<file path="config.mk">
export PLATFORM = asap7
export DESIGN_NAME = pipeline_ctrl
export DESIGN_NICKNAME = d
export VERILOG_FILES = /design/src/rtl/pipeline_ctrl_pkg.sv /design/src/rtl/pipeline_ctrl_fwd_sel.sv /design/src/rtl/pipeline_ctrl.sv
export SDC_FILE = /design/constraint.sdc
export NUM_CORES = 1
export LEC_CHECK = 0
export ABC_AREA = 0
export BUFFER_PORTS_ARGS = -buffer_cell BUFx2_ASAP7_75t_R
export CAP_MARGIN = 20
export CORE_MARGIN = 0.75
export CORE_UTILIZATION = 50
export CORNER = BC
export CTS_CLUSTER_DIAMETER = 50
export CTS_CLUSTER_SIZE = 20
export DETAILED_ROUTE_END_ITERATION = 6
export GPL_TIMING_DRIVEN = 0
export HOLD_SLACK_MARGIN = 8.0
export PLACE_DENSITY = 0.79
export REMOVE_ABC_BUFFERS = 1
export SLEW_MARGIN = 10
export SYNTH_ARGS = -nofsm -noshare
export SYNTH_HDL_FRONTEND = slang
export SYNTH_HIERARCHICAL = 1
export SYNTH_MINIMUM_KEEP_SIZE = 0
export SYNTH_SLANG_ARGS = --single-unit
</file>
<file path="constraint.sdc">
# times in ps, capacitances in fF
create_clock -name clk_i -period 270 [get_ports clk_i]
set_input_delay 40.5 -clock clk_i [delete_from_list [all_inputs] [get_ports clk_i]]
set_output_delay 40.5 -clock clk_i [all_outputs]
set_load 1 [all_outputs]
</file>
<file path="src/rtl/pipeline_ctrl_pkg.sv">
// Shared constants and state encoding for the pipeline hazard controller.
package pipeline_ctrl_pkg;

    localparam int          FLUSH_CYCLES_DEF = 2;
    localparam logic [4:0]  REG_X0           = 5'd0;

    typedef enum logic [1:0] {
        ST_RUN        = 2'd0,
        ST_MEM_WAIT   = 2'd1,
        ST_TRAP_FLUSH = 2'd2
    } state_e;

    localparam logic [1:0] S_RUN        = ST_RUN;
    localparam logic [1:0] S_MEM_WAIT   = ST_MEM_WAIT;
    localparam logic [1:0] S_TRAP_FLUSH = ST_TRAP_FLUSH;

endpackage

</file>
<file path="src/rtl/pipeline_ctrl_fwd_sel.sv">
// One ID operand's forwarding selector: EX > MEM > WB priority, x0 never forwarded.
module fwd_sel
    import pipeline_ctrl_pkg::*;
(
    input  logic [4:0]  src_i,
    input  logic        use_i,
    input  logic [4:0]  ex_rd_i,
    input  logic        ex_we_i,
    input  logic        ex_is_ld_i,
    input  logic [31:0] ex_dat_i,
    input  logic [4:0]  mem_rd_i,
    input  logic        mem_we_i,
    input  logic [31:0] mem_dat_i,
    input  logic [4:0]  wb_rd_i,
    input  logic        wb_we_i,
    input  logic [31:0] wb_dat_i,
    output logic        is_fwd_o,
    output logic [31:0] dat_o,
    output logic        ld_hit_o
);

    // Priority match; a load in EX claims the operand but has no data yet,
    // so older stages must not supply a stale value in its place.
    always_comb begin
        is_fwd_o = 1'b0;
        dat_o    = 32'd0;
        ld_hit_o = 1'b0;
        if (use_i && (src_i != REG_X0)) begin
            if (ex_we_i && (ex_rd_i == src_i)) begin
                if (ex_is_ld_i) begin
                    ld_hit_o = 1'b1;
                end else begin
                    is_fwd_o = 1'b1;
                    dat_o    = ex_dat_i;
                end
            end else if (mem_we_i && (mem_rd_i == src_i)) begin
                is_fwd_o = 1'b1;
                dat_o    = mem_dat_i;
            end else if (wb_we_i && (wb_rd_i == src_i)) begin
                is_fwd_o = 1'b1;
                dat_o    = wb_dat_i;
            end else begin
                is_fwd_o = 1'b0;
            end
        end else begin
            is_fwd_o = 1'b0;
        end
    end

endmodule

</file>
<file path="src/rtl/pipeline_ctrl.sv">
// Pipeline hazard controller: operand forwarding, load-use/memory stalls,
// branch redirect flush and multi-cycle trap flush, plus a stall counter.
module pipeline_ctrl
    import pipeline_ctrl_pkg::*;
#(
    parameter int FLUSH_CYCLES = FLUSH_CYCLES_DEF
) (
    input  logic        clk_i,
    input  logic        rst_ni,
    input  logic [4:0]  id_rs1_i,
    input  logic [4:0]  id_rs2_i,
    input  logic        id_use_rs1_i,
    input  logic        id_use_rs2_i,
    input  logic [4:0]  ex_rd_i,
    input  logic        ex_we_i,
    input  logic        ex_is_ld_i,
    input  logic [31:0] ex_dat_i,
    input  logic [4:0]  mem_rd_i,
    input  logic        mem_we_i,
    input  logic [31:0] mem_dat_i,
    input  logic        mem_busy_i,
    input  logic [4:0]  wb_rd_i,
    input  logic        wb_we_i,
    input  logic [31:0] wb_dat_i,
    input  logic        ex_redirect_i,
    input  logic        trap_i,
    output logic        is_fwd_a_o,
    output logic        is_fwd_b_o,
    output logic [31:0] dat_fwd_a_o,
    output logic [31:0] dat_fwd_b_o,
    output logic        stall_if_o,
    output logic        stall_id_o,
    output logic        stall_ex_o,
    output logic        bubble_ex_o,
    output logic        flush_id_o,
    output logic [31:0] stall_cnt_o
);

    localparam int              CNT_W      = (FLUSH_CYCLES > 1) ? $clog2(FLUSH_CYCLES) : 1;
    localparam logic [CNT_W-1:0] CNT_RELOAD = CNT_W'(FLUSH_CYCLES - 1);
    localparam logic [CNT_W-1:0] CNT_ONE    = CNT_W'(1);

    logic [1:0]       state_q, state_d;
    logic [CNT_W-1:0] cnt_q, cnt_d;
    logic [31:0]      stall_cnt_q, stall_cnt_d;

    logic        fwd_a_s, fwd_b_s, ld_hit_a_s, ld_hit_b_s, load_use_s;
    logic [31:0] dat_a_s, dat_b_s;
    logic        stall_if_s, stall_id_s, stall_ex_s, bubble_s, flush_s;

    fwd_sel u_fwd_a (
        .src_i      (id_rs1_i),
        .use_i      (id_use_rs1_i),
        .ex_rd_i    (ex_rd_i),
        .ex_we_i    (ex_we_i),
        .ex_is_ld_i (ex_is_ld_i),
        .ex_dat_i   (ex_dat_i),
        .mem_rd_i   (mem_rd_i),
        .mem_we_i   (mem_we_i),
        .mem_dat_i  (mem_dat_i),
        .wb_rd_i    (wb_rd_i),
        .wb_we_i    (wb_we_i),
        .wb_dat_i   (wb_dat_i),
        .is_fwd_o   (fwd_a_s),
        .dat_o      (dat_a_s),
        .ld_hit_o   (ld_hit_a_s)
    );

    fwd_sel u_fwd_b (
        .src_i      (id_rs2_i),
        .use_i      (id_use_rs2_i),
        .ex_rd_i    (ex_rd_i),
        .ex_we_i    (ex_we_i),
        .ex_is_ld_i (ex_is_ld_i),
        .ex_dat_i   (ex_dat_i),
        .mem_rd_i   (mem_rd_i),
        .mem_we_i   (mem_we_i),
        .mem_dat_i  (mem_dat_i),
        .wb_rd_i    (wb_rd_i),
        .wb_we_i    (wb_we_i),
        .wb_dat_i   (wb_dat_i),
        .is_fwd_o   (fwd_b_s),
        .dat_o      (dat_b_s),
        .ld_hit_o   (ld_hit_b_s)
    );

    assign load_use_s = ld_hit_a_s | ld_hit_b_s;

    // Control FSM. MEM_WAIT with busy low evaluates exactly like RUN, so the
    // release cycle picks up any redirect or load-use held by the frozen stages.
    always_comb begin
        state_d    = state_q;
        cnt_d      = cnt_q;
        stall_if_s = 1'b0;
        stall_id_s = 1'b0;
        stall_ex_s = 1'b0;
        bubble_s   = 1'b0;
        flush_s    = 1'b0;
        case (state_q)
            S_RUN, S_MEM_WAIT: begin
                if (trap_i) begin
                    flush_s  = 1'b1;
                    bubble_s = 1'b1;
                    state_d  = S_TRAP_FLUSH;
                    cnt_d    = CNT_RELOAD;
                end else if (mem_busy_i) begin
                    stall_if_s = 1'b1;
                    stall_id_s = 1'b1;
                    stall_ex_s = 1'b1;
                    state_d    = S_MEM_WAIT;
                end else if (ex_redirect_i) begin
                    flush_s  = 1'b1;
                    bubble_s = 1'b1;
                    state_d  = S_RUN;
                end else if (load_use_s) begin
                    stall_if_s = 1'b1;
                    stall_id_s = 1'b1;
                    bubble_s   = 1'b1;
                    state_d    = S_RUN;
                end else begin
                    state_d = S_RUN;
                end
            end
            S_TRAP_FLUSH: begin
                flush_s  = 1'b1;
                bubble_s = 1'b1;
                if (trap_i) begin
                    cnt_d = CNT_RELOAD;
                end else if (cnt_q == '0) begin
                    state_d = S_RUN;
                end else begin
                    cnt_d = cnt_q - CNT_ONE;
                end
            end
            default: begin
                state_d = S_RUN;
                cnt_d   = '0;
            end
        endcase
    end

    // Outputs are forced quiet while reset is held, regardless of inputs.
    always_comb begin
        is_fwd_a_o  = rst_ni & fwd_a_s;
        is_fwd_b_o  = rst_ni & fwd_b_s;
        dat_fwd_a_o = rst_ni ? dat_a_s : 32'd0;
        dat_fwd_b_o = rst_ni ? dat_b_s : 32'd0;
        stall_if_o  = rst_ni & stall_if_s;
        stall_id_o  = rst_ni & stall_id_s;
        stall_ex_o  = rst_ni & stall_ex_s;
        bubble_ex_o = rst_ni & bubble_s;
        flush_id_o  = rst_ni & flush_s;
    end

    // Saturating stall-cycle counter.
    always_comb begin
        if (stall_id_o && (stall_cnt_q != 32'hFFFF_FFFF)) begin
            stall_cnt_d = stall_cnt_q + 32'd1;
        end else begin
            stall_cnt_d = stall_cnt_q;
        end
    end

    // State, flush counter and stall counter registers.
    always_ff @(posedge clk_i or negedge rst_ni) begin
        if (!rst_ni) begin
            state_q     <= S_RUN;
            cnt_q       <= '0;
            stall_cnt_q <= 32'd0;
        end else begin
            state_q     <= state_d;
            cnt_q       <= cnt_d;
            stall_cnt_q <= stall_cnt_d;
        end
    end

    assign stall_cnt_o = stall_cnt_q;

endmodule

</file>
After elaboration in Yosys (flattened, before gate mapping)
Index checks and enable logic that the tools add are counted.
{ "op_classes": {"add_sub_neg": 2, "n_bitwise": 7, "muxes": 50, "reduce_logical": 14, "n_eq_ne": 12} }
{ "op_table": {"columns": ["cell", "count"], "rows": [
  ["$mux W32", 11],
  ["$add A32 B1 Y32 const B", 1],
  ["$mux W1", 32],
  ["$ne A32 B32 Y1 const B", 1],
  ["$eq A5 B5 Y1", 6],
  ["$reduce_bool A5 Y1", 2],
  ["$logic_and A1 B1 Y1", 9],
  ["$and A1 B1 Y1", 6],
  ["$mux W2", 3],
  ["$ne A2 B2 Y1 const B", 3],
  ["$pmux W1 S2", 3],
  ["$pmux W2 S2", 1],
  ["$eq A2 B1 Y1 const B", 1],
  ["$eq A2 B2 Y1 const B", 1],
  ["$logic_not A2 Y1", 1],
  ["$reduce_and A2 Y1", 1],
  ["$reduce_or A2 Y1", 1],
  ["$or A1 B1 Y1", 1],
  ["$sub A1 B1 Y1 const B", 1]
]} }
{ "totals": {"register_bits": 35, "elab_cells": 88, "in_bits": 132} }

Longest topological paths before layout
Gate-level depths: netlist of run 1.
{ "depth": {"ltp_word": 12, "ltp_mapped": 11, "mapped_depth_nobuf": 8} }

Cells and area by module
Netlist of run 1, hierarchy kept.
{ "modules_own_cells": {"columns": ["module", "cells_each", "area_per_inst_um2", "n_inst"], "rows": [
  ["fwd_sel", 234, 24.436, 2],
  ["pipeline_ctrl", 263, 35.007, 1]
]} }

Worst setup path before layout of run 1
Ideal clock, no wire load.
{ "synth_timing": {"kind": "input port to flip-flop", "startpoint": "input port id_rs1_i[3]", "endpoint": "register stall_cnt_q[27], in the netlist stall_cnt_o[27]", "arrival_time_ps": 241.9, "path_slack_ps": 12.8, "cell_stages": 11, "required_ps": 254.7, "setup_time_ps": 15.3, "path_cell_list": "BUFx6f -> OR4x1 -> OA21x2 -> AND5x1 -> NOR2x1 -> AO21x1 -> OR4x1 -> BUFx6f -> BUFx12f -> OR4x1 -> XNOR2x1"} }
{ "synth_between": {"elab_chain_cells": 12} }
{ "synth_rtl": {"columns": ["item", "line", "source"], "rows": [
  ["start, declared", "pipeline_ctrl.sv:10", "input logic [4:0] id_rs1_i,"],
  ["$eq A5 B5 Y1", "pipeline_ctrl_fwd_sel.sv:29", "if (ex_we_i && (ex_rd_i == src_i)) begin"],
  ["$logic_and A1 B1 Y1", "pipeline_ctrl_fwd_sel.sv:29", null],
  ["$mux W1", "pipeline_ctrl_fwd_sel.sv:29", null],
  ["$mux W1 (*)", "pipeline_ctrl_fwd_sel.sv:28", "if (use_i && (src_i != REG_X0)) begin"],
  ["named net ld_hit_a_s", "pipeline_ctrl.sv:47", "logic fwd_a_s, fwd_b_s, ld_hit_a_s, ld_hit_b_s, load_use_s;"],
  ["$or A1 B1 Y1 (*)", "pipeline_ctrl.sv:87", "assign load_use_s = ld_hit_a_s | ld_hit_b_s;"],
  ["$mux W1 (*)", "pipeline_ctrl.sv:115", "end else if (load_use_s) begin"],
  ["$mux W1 (*)", "pipeline_ctrl.sv:111", "end else if (ex_redirect_i) begin"],
  ["$mux W1 (*)", "pipeline_ctrl.sv:106", "end else if (mem_busy_i) begin"],
  ["$mux W1 (*)", "pipeline_ctrl.sv:101", "if (trap_i) begin"],
  ["$mux W1 (*)", "pipeline_ctrl.sv:99", "case (state_q)"],
  ["$and A1 B1 Y1 (*)", "pipeline_ctrl.sv:149", "stall_id_o = rst_ni & stall_id_s;"],
  ["$logic_and A1 B1 Y1 (*)", "pipeline_ctrl.sv:157", "if (stall_id_o && (stall_cnt_q != 32'hFFFF_FFFF)) begin"],
  ["end signal, assigned", "pipeline_ctrl.sv:173", "stall_cnt_q <= stall_cnt_d;"],
  ["end, declared", "pipeline_ctrl.sv:45", "logic [31:0] stall_cnt_q, stall_cnt_d;"]
]} }
The timed path passes the listed nets; every way through them passes the cells marked *.
A chain may end at the register's enable or synchronous reset.

Worst setup path in the final report of run 1
{ "layout_timing": {"startpoint": "input port ex_is_ld_i", "endpoint": "output port dat_fwd_b_o[19]"} }
{ "layout_between": {"elab_chain_cells": 4} }
{ "layout_rtl": {"columns": ["item", "line", "source"], "rows": [
  ["start, declared", "pipeline_ctrl.sv:16", "input logic ex_is_ld_i,"],
  ["$mux W32", "pipeline_ctrl_fwd_sel.sv:30", "if (ex_is_ld_i) begin"],
  ["$mux W32", "pipeline_ctrl_fwd_sel.sv:29", null],
  ["$mux W32", "pipeline_ctrl_fwd_sel.sv:28", null],
  ["named net dat_b_s[19]", "pipeline_ctrl.sv:48", "logic [31:0] dat_a_s, dat_b_s;"],
  ["$mux W32", "pipeline_ctrl.sv:147", "dat_fwd_b_o = rst_ni ? dat_b_s : 32'd0;"],
  ["end, declared", "pipeline_ctrl.sv:30", "output logic [31:0] dat_fwd_b_o,"]
]} }
The timed path passes the listed nets, and every way through them passes these cells.

==> results of run 1 <==
==> worst max-delay path: cells and delay by family <==
kind | cells | cell delay (ps)
AO/OA/AOI/OAI | 2 | 41
buffers and inverters | 3 | 72
AND/OR/NAND/NOR | 2 | 66
==> per-layer routing <==
metal  track usage, %  wire length (µm)  share of wire (%)
M2              34.98               847                 26
M6             0.7683                13               0.41
M5              8.783               274                8.5
M7                  0                 0                  0
M3              31.64              1389                 43
M4              8.881               680                 21
==> through the flow <==
step                hold WS (ps)  setup WS (ps)  util, %
finish                     11.41         -1.137    64.53
global route               11.04        -0.9760    64.53
CTS                        11.34         -8.700    63.40
detailed placement         41.21         -68.54    60.26
global placement           41.32         -79.42    59.87
floorplan                  23.60         -13.96        -
==> how the worst min path moves through the flow <==
| stage | from | end | slack (ps) | depth (start not counted) |
|---|---|---|---|---|
| 2_1_floorplan | rst_ni | cnt_q | 24 | 0 |
| 3_3_place_gp | stall_cnt_o[31] | stall_cnt_o[31] | 41 | 1 |
| 3_5_place_dp | stall_cnt_o[31] | stall_cnt_o[31] | 41 | 1 |
| 4_1_cts | rst_ni | stall_cnt_o[2] | 11 | 1 |
| 5_1_grt | rst_ni | stall_cnt_o[2] | 11 | 1 |
| 6_report | rst_ni | stall_cnt_o[2] | 11 | 1 |
==> registers in the layout, summed over array words and instances, names as in the netlist <==
name,flops
stall_cnt_o,32
cnt_q,1
state_q,2
==> what timing repair did <==
| action | in CTS | in global routing |
|---|---|---|
| hold buffers | 0 | 0 |
| pin swaps | 18 | 14 |
| resized for setup | 25 | 15 |
| cloned | 15 | 4 |
| setup buffers | 13 | 9 |
| endpoints found under the setup margin | 89 | 56 |
==> power by group <==
| group | internal [µW] | total (µW) | switching (µW) |
|---|---|---|---|
| combinational | 153 | 355 | 202 |
| clock | 73.8 | 148 | 73.7 |
| sequential | 155 | 178 | 22.8 |
==> cell usage in the layout, fill, tap and decap left out, drive strengths merged <==
cell type,netlist,routed
BUF,84,264
AND2,78,78
OA21,74,76
AND4,66,76
OA211,66,66
AO21,63,63
AO32,62,62
INV,49,51
XNOR2,50,51
DFFASRHQN,35,35
TIEHI,1,35
OR4,27,29
OR5,16,16
OR3,16,16
AND3,9,9
XOR2,8,8
NAND2,5,7
OR2,5,5
NAND3,2,4
NOR2,3,3
OAI21,2,2
OA222,2,2
AOI221,2,2
AND5,2,2
NOR3,2,2
AO211,1,1
AO22,1,1
==> final cells by class <==
type,instances,area share (%)
inverter,49,2.069
sequential,35,12.55
multi-input combinational,581,61.11
clock inverter,2,0.1655
tie,35,1.448
tap,94,2.593
clock buffer,6,0.7035
timing repair buffer,258,19.35
==> kinds of logic after synthesis <==
| kind of cell | share of synthesized area [%] |
|---|---|
| other | 0.05215 |
| AND/OR/NAND/NOR | 26.75 |
| flip-flops | 15.82 |
| buffers and inverters | 11.04 |
| AO/OA/AOI/OAI | 34.99 |
| XOR/XNOR | 11.35 |
==> run metrics, run 1 <==
Clock Sinks 35; share of the synthesized area in the top cell type 15.82%; clock latency on the worst-skew pair 43 ps; Critical Path Source ex_is_ld_i; Peak supply drop 2.696 mV; crit path setup slack, layout -1.137 ps; # diodes 0; Ports 235; final cell count without fillers 1060; gr usage total 17.15%; die area 208.9 µm²; prevailing post-synth register cell DFFASRHQNx1; Die Y 14.45 µm; TritonCTS clock tree built; Final Slew Violations 0; failing checks setup timing; outcome finished with violations; Starting Density 51.22%; Area Overhead vs Synth 26.00%; Placement Cell Area 98.69 µm²; final setup fails 4; Worst EP required 230 ps; CTS H-tree lvls 2; Synth area leader DFFASRHQNx1; initial DRC count 396; clk buf depth 2; most common cell in the netlist AND2x2; CP dominant cell by count BUFx2; RR Startpoint stall_cnt_o[0]; # DRC 0; vias in the first global route 8406; max_slew headroom 57.15%; Final Cell Area 105.7 µm²; worst slew pin tran 137.1 ps; final period utilization 100.4%; RR Endpoint stall_cnt_o[17]; drt pass-1 iters 4; Root Buffer BUFx4; drt total wl 3.205 mm; GPL Wtd Cong 0.6050; ANT nets after route 0; GRT overflow 0; post-synthesis cell area 83.88 µm²; total power 680.0 µW; Final Critical Period 271.1 ps; end of the critical path dat_fwd_b_o[19]; Multi-input gate area 64.59 µm²; leading cell types by count after synthesis 78 x AND2x2, 74 x OA21x2, 72 x BUFx2; CP endpoint kind output port; CTS Buf Count 5; placed cells 1011; Core Box Area 163.8 µm²; routed vias 9669; FF+latch count, synth 35; Fin Setup TNS -1.681 ps; Worst-path clk slew 18 ps; Cells after Synth 731; worst-path maximum fanout 34; Final Hold Violating Endpoints 0; share of cells above drive strength 1 58.39%; drt wl/cell 3.024 µm; pin count of the biggest net entering global routing 67; Crit-path slowest cell AND4x2; DPL Wire Length 1.784 mm; vias per cell 9.122; mean post-synth cell area 0.1147 µm²; Sequential Area 13.27 µm²; worst reg2reg path depth 5; row count 47; count of input and output buffers 234; Synth cell types 32; post-synthesis async set-or-reset flop share 100.0%; global-route wire length before repair 4.520 mm; crit path DAT 231 ps; worst hold path class in2async; number of max-cap violations 0; Die W 14.45 µm; Net count, final 1097; top cells by area, synth DFFASRHQNx1 16%, OA211x2 9.2%, OA21x2 9.0%; cell breakdown of the critical path BUFx2 -> INVx2 -> AND4x2 -> AO32x1 -> OA211x2 -> AND2x2 -> BUFx2; Seq/Total Area, Yosys 15.82%; Filler Cells Inserted 925; critical path type in2out; Synth warnings 34; Pwr per Cell Area 6434 nW/µm²; CP max stage delay 50 ps; reg-to-reg setup timing slack 12 ps; Fmax achieved 3688 MHz; startpoint types input port; leakage 0.07174 µW; Worst Clk Skew 3.262 ps
Note: power is estimated with default switching activity, not from simulation.
==> run 2: changes to the inputs <==
- RECOVER_POWER: default -> 50
- TNS_END_PERCENT: default -> 50
==> run 2 against run 1 <==
The flow still finishes with violations (setup timing). Sequential share of layout area barely moved. Combinational power barely moved. Routed wire length rose by 0.19%. Clock-buffer cell count did not move. Worst hold slack improved by 1.1 ps. Via count fell by 0.18%. Sequential power barely moved. Clock power barely moved. Critical path depth rose by 2. Power fell by 0.12%. Die area did not move. Sequential cell count did not move.
==> run metrics, run 2 (synthesis results as in run 1) <==
Die Y 14.45 µm (unchanged); Net count, final 1096 (-0.091%); vias per cell 9.114 (about the same); startpoint types input port; commonest non-fill, non-tap cell in the layout BUFx2; clk buf depth 2 (unchanged); Final Hold Violating Endpoints 0 (unchanged); worst-path maximum fanout 16 (-53%); Starting Density 51.22% (unchanged); end of the critical path dat_fwd_a_o[23]; commonest cells after routing, fill and taps aside 223 x BUFx2, 76 x AND2x2, 76 x OA21x2, 66 x OA211x2; gr usage total 16.65% (-0.50 points); M2 WL 825 µm (-2.6%); number of max-cap violations 0 (unchanged); die area 208.9 µm² (unchanged); Ports 235 (unchanged); share of cells above drive strength 1 58.24% (-0.15 points); Fin Setup TNS -18.63 ps (-16.95 ps); pin count of the biggest net entering global routing 67 (unchanged); # DRC 0 (unchanged); max_slew headroom 58.60% (+1.5 points); drt pass-1 iters 5 (+1); max layer used M6; worst reg2reg path depth 5 (unchanged); worst slew pin tran 132.5 ps (-4.652 ps); critical path type in2out; drt wl/cell 3.032 µm (+0.28%); crit path setup slack, layout -3.180 ps (-2.044 ps); TritonCTS clock tree built; DPL Wire Length 1.784 mm (unchanged); final period utilization 101.2% (+0.76 points); Worst-path clk slew 17 ps (about the same); routed vias 9652 (-0.18%); global-route wire length before repair 4.417 mm (-2.3%); initial DRC count 403 (+1.8%); drt total wl 3.211 mm (+0.19%); row count 47 (unchanged); CP endpoint kind output port; Final Critical Period 273.2 ps (+2.044 ps); CTS Buf Count 5 (unchanged); reg-to-reg setup timing slack 13 ps (about the same); Area Overhead vs Synth 26.19%; vias in the first global route 8289 (-1.4%); Peak supply drop 2.675 mV (-0.76%); # diodes 0 (unchanged); Util after Layout 64.63% (+0.098 points); Worst EP required 230 ps (about the same); Filler Cells Inserted 936 (+1.2%); failing checks setup timing; Root Buffer BUFx4; Multi-input gate area 65.06 µm² (+0.72%); outcome finished with violations; post-place setup slack -68.54 ps (unchanged); M3 routed WL 1.402 mm (+0.94%); Worst Clk Skew 3.303 ps (+0.04092 ps); GRT overflow 0 (unchanged); cts hold-fix bufs 0 (unchanged); Critical Path Source id_rs1_i[2]; Final Slew Violations 0 (unchanged); ANT nets after route 0 (unchanged); RR Startpoint stall_cnt_o[0]; max reg flops 32 (unchanged); final setup fails 12 (+8); worst hold path class in2async; Core Box Area 163.8 µm² (unchanged); M4 WL post-DR 703 µm (+3.4%); placed cells 1011 (unchanged); crit path DAT 233 ps (+2 ps); GPL Wtd Cong 0.6050 (unchanged); Die W 14.45 µm (unchanged); leakage 0.07181 µW (+0.10%); RSZ-0062 raised after global routing true; count of input and output buffers 234 (unchanged); total power 679.2 µW (-0.12%); Clock Sinks 35 (unchanged); Pwr per Cell Area 6416 nW/µm² (-0.28%); Fmax achieved 3661 MHz (-0.75%); RR Endpoint stall_cnt_o[17]; Sequential Area 13.27 µm² (unchanged); CTS H-tree lvls 2 (unchanged); final cell count without fillers 1059 (-0.094%); clock latency on the worst-skew pair 43 ps (about the same)
[run 2: metal layers]
layer / vias to the layer above / GRT usage (%)
M7: - / 0
M6: 0 / 0.03073
M5: 20 / 8.032
M4: 343 / 8.767
M3: 1333 / 30.85
M2: 4706 / 34.52
M1: 3250 / -
[run 2: area by class of cell]
type / instances / share of cell area, %
inverter: 49 / 2.080
sequential: 35 / 12.53
tie: 35 / 1.446
multi-input combinational: 583 / 61.46
tap: 94 / 2.590
timing repair buffer: 255 / 19.02
clock inverter: 2 / 0.1653
clock buffer: 6 / 0.7025
[run 2: critical path, cell delays in order]
cell and delay, ps:
BUFx3 16, XNOR2x1 16, OA211x2 36, BUFx3 21
NAND3x2 27, AO21x1 19, OA211x2 19, AND2x2 15
BUFx2 14
[run 2: what timing repair did]
item                                    CTS  global route
resized for setup                        28            16
cloned                                   13             8
setup buffers                             7            12
pin swaps                                14            16
endpoints found under the setup margin   89            63
[run 2: power by group]
group          switching [µW]  leakage [µW]  total (µW)  internal, µW
logic                     203        0.0673         354           151
registers                22.9       0.00376         178           155
clock network            73.2      0.000739         147          73.8
total                     299        0.0718         679           380
[run 2: worst min path at each step]
stage / slack, ps / to / startpoint / depth (start not counted)
6_report: 12 / stall_cnt_o[2] / rst_ni / 1
5_1_grt: 11 / stall_cnt_o[2] / rst_ni / 1
4_1_cts: 11 / stall_cnt_o[2] / rst_ni / 1
3_5_place_dp: 41 / stall_cnt_o[31] / stall_cnt_o[31] / 1
3_3_place_gp: 41 / stall_cnt_o[31] / stall_cnt_o[31] / 1
2_1_floorplan: 24 / cnt_q / rst_ni / 0
[run 2: through the flow]
stage | hold WS, ps | area [µm²]
5_1_grt | 11.20 | 105.9
3_5_place_dp | 41.21 | 98.69
2_1_floorplan | 23.60 | 78.25
4_1_cts | 11.34 | 102.9
6_report | 12.47 | 105.9
3_3_place_gp | 41.32 | 98.05
==> run 3: changes to the inputs <==
- CELL_PAD_IN_SITES_DETAIL_PLACEMENT: default -> 0
- CELL_PAD_IN_SITES_GLOBAL_PLACEMENT: default -> 1
- CORE_UTILIZATION: 50 -> 39
- PLACE_DENSITY: 0.79 -> 0.82
==> run 3 against run 2 <==
The run still ends with setup timing unresolved. Global-route usage fell by 2.4 points. Die area rose by 25%. First-iteration DRC count fell by 23%. Via count fell by 1.6%. Non-clock buffer count rose by 16. Power barely moved. Sequential power barely moved.
==> run metrics, run 3 (synthesis results as in run 1) <==
row count 54 (+15%); crit path setup slack, layout -0.02565 ps (+3.155 ps); Core Box Area 213.4 µm² (+30%); Final Hold Violating Endpoints 0 (unchanged); cell breakdown of the critical path BUFx2 -> XNOR2x2 -> AND4x1 -> AO32x1 -> OA211x2 -> AND2x2 -> BUFx2; crit path DAT 230 ps (-3 ps); CTS Buf Count 5 (unchanged); max reg flops 32 (unchanged); outcome finished with violations; GRT overflow 0 (unchanged); Starting Density 39.31% (-12 points); Largest delay share family, worst path simple AND/OR/NAND/NOR gates; clk buf depth 2 (unchanged); critical path type in2out; Fmax achieved 3703 MHz (+1.2%); routed vias 9497 (-1.6%); total power 679.8 µW (about the same); leakage 0.07345 µW (+2.3%); commonest non-fill, non-tap cell in the layout BUFx2; Root Buffer BUFx4; die area 261.3 µm² (+25%); CP max stage delay 62 ps (+26 ps); Ports 235 (unchanged); max_slew headroom 59.54% (+0.94 points); clock latency on the worst-skew pair 42 ps (about the same); Filler Cells Inserted 1203 (+29%); drt pass-1 iters 4 (-1); final period utilization 100.0% (-1.2 points); Final Critical Period 270.0 ps (-3.155 ps); Worst EP required 230 ps (about the same); share of cells above drive strength 1 58.91% (+0.68 points); cts hold-fix bufs 0 (unchanged); worst-path maximum fanout 16 (unchanged); Die W 16.17 µm (+12%); RSZ-0062 raised after global routing true; initial DRC count 312 (-23%); Die Y 16.17 µm (+12%); # DRC 0 (unchanged); ANT nets after route 0 (unchanged); # diodes 0 (unchanged); global-route wire length before repair 4.675 mm (+5.8%); vias in the first global route 8361 (+0.87%); drt total wl 3.344 mm (+4.1%); Crit-path slowest cell AND4x1; Clock Sinks 35 (unchanged); final setup fails 1 (-11); TritonCTS clock tree built; drt wl/cell 3.085 µm (+1.7%); post-place setup slack -70.78 ps (-2.247 ps); Hold WS 13.29 ps (+0.8126 ps); Area Overhead vs Synth 28.09%; count of input and output buffers 234 (unchanged); commonest cells after routing, fill and taps aside 224 x BUFx2, 76 x AND2x2, 76 x OA21x2, 66 x OA211x2; Fin Setup TNS -0.02565 ps (+18.60 ps); startpoint types input port; failing checks setup timing; Final Slew Violations 0 (unchanged); Pwr per Cell Area 6327 nW/µm² (-1.4%); Worst Path Buf+Inv 2 (-1); pin count of the biggest net entering global routing 67 (unchanged); CP endpoint kind output port; CP dominant cell by count BUFx2; Net count, final 1107 (+1.0%); DPL Wire Length 1.847 mm (+3.5%); Peak supply drop 2.978 mV (+11%); CTS H-tree lvls 2 (unchanged); number of max-cap violations 0 (unchanged); GPL Wtd Cong 0.5613 (-7.2%); Worst Clk Skew 2.482 ps (-0.8209 ps); worst slew pin tran 129.5 ps (-3.009 ps); Worst-path clk slew 16 ps (about the same); worst hold path class in2reg; gr usage total 14.30% (-2.4 points); vias per cell 8.761 (-3.9%)
-- run 3: cell types whose count changed in the layout (fill, tap and decap cells not counted), sizes merged --
cell   change
AND4       -4
BUF       +18
INV        -2
NAND3      -1
-- run 3: per-layer routing --
layer	wire, µm	up-vias	global-route usage, %
M1	-	3263	-
M2	981	4904	28.98
M3	1613	1076	28.07
M4	513	244	6.616
M5	234	6	6.673
M6	0	4	0
M7	0	-	0
-- run 3: where the power goes --
part           switching (µW)  leakage (µW)  internal, µW  total [µW]
Clock                    65.1      0.000696          78.5         144
Combinational             201        0.0690           157         358
Sequential               22.6       0.00376           155         178
Total                     289        0.0735           391         680
-- run 3: final cells by class --
type,instances,area (µm²),area share (%)
multi-input cells,578,64.33,59.87
repair buffers,271,22.07,20.55
flip-flops and latches,35,13.27,12.35
well taps,108,3.149,2.931
inverters,49,2.202,2.049
tie cells,35,1.531,1.425
clock buffers,8,0.8894,0.8278
-- run 3: what timing repair did --
item,CTS,global route
pin swaps,20,18
resized for setup,38,14
gates cloned,14,5
setup endpoints to repair,90,64
setup buffers,12,20
-- run 3: worst paths after layout --
check                                start         endpoint  cells after the start  slack [ps]
setup / recovery               id_rs2_i[3]  dat_fwd_b_o[19]                      7       -0.03
hold / removal                      trap_i            cnt_q                      2          13
setup reg to reg            stall_cnt_o[0]  stall_cnt_o[17]                      5           9
hold reg to reg            stall_cnt_o[31]  stall_cnt_o[31]                      1          42
max in group asynchronous           rst_ni       state_q[0]                      3         196
min in group asynchronous           rst_ni   stall_cnt_o[3]                      2          27
-- run 3: through the flow --
stage | area [µm²] | cells | utilization (%)
finish | 107.4 | 1084 | 50.36
detailed placement | 99.10 | 1025 | 46.45
global placement | 98.46 | 1023 | 46.15
CTS | 104.4 | 1059 | 48.92
floorplan | 78.25 | 681 | -
global route | 107.4 | 1084 | 50.36
-- run 3: worst register-to-register path: stages (launching register included) --
cell	delay (ps)
DFFASRHQNx1	60
OR5x1	43
OR2x2	27
OR4x2	54
OR5x1	42
XNOR2x2	22
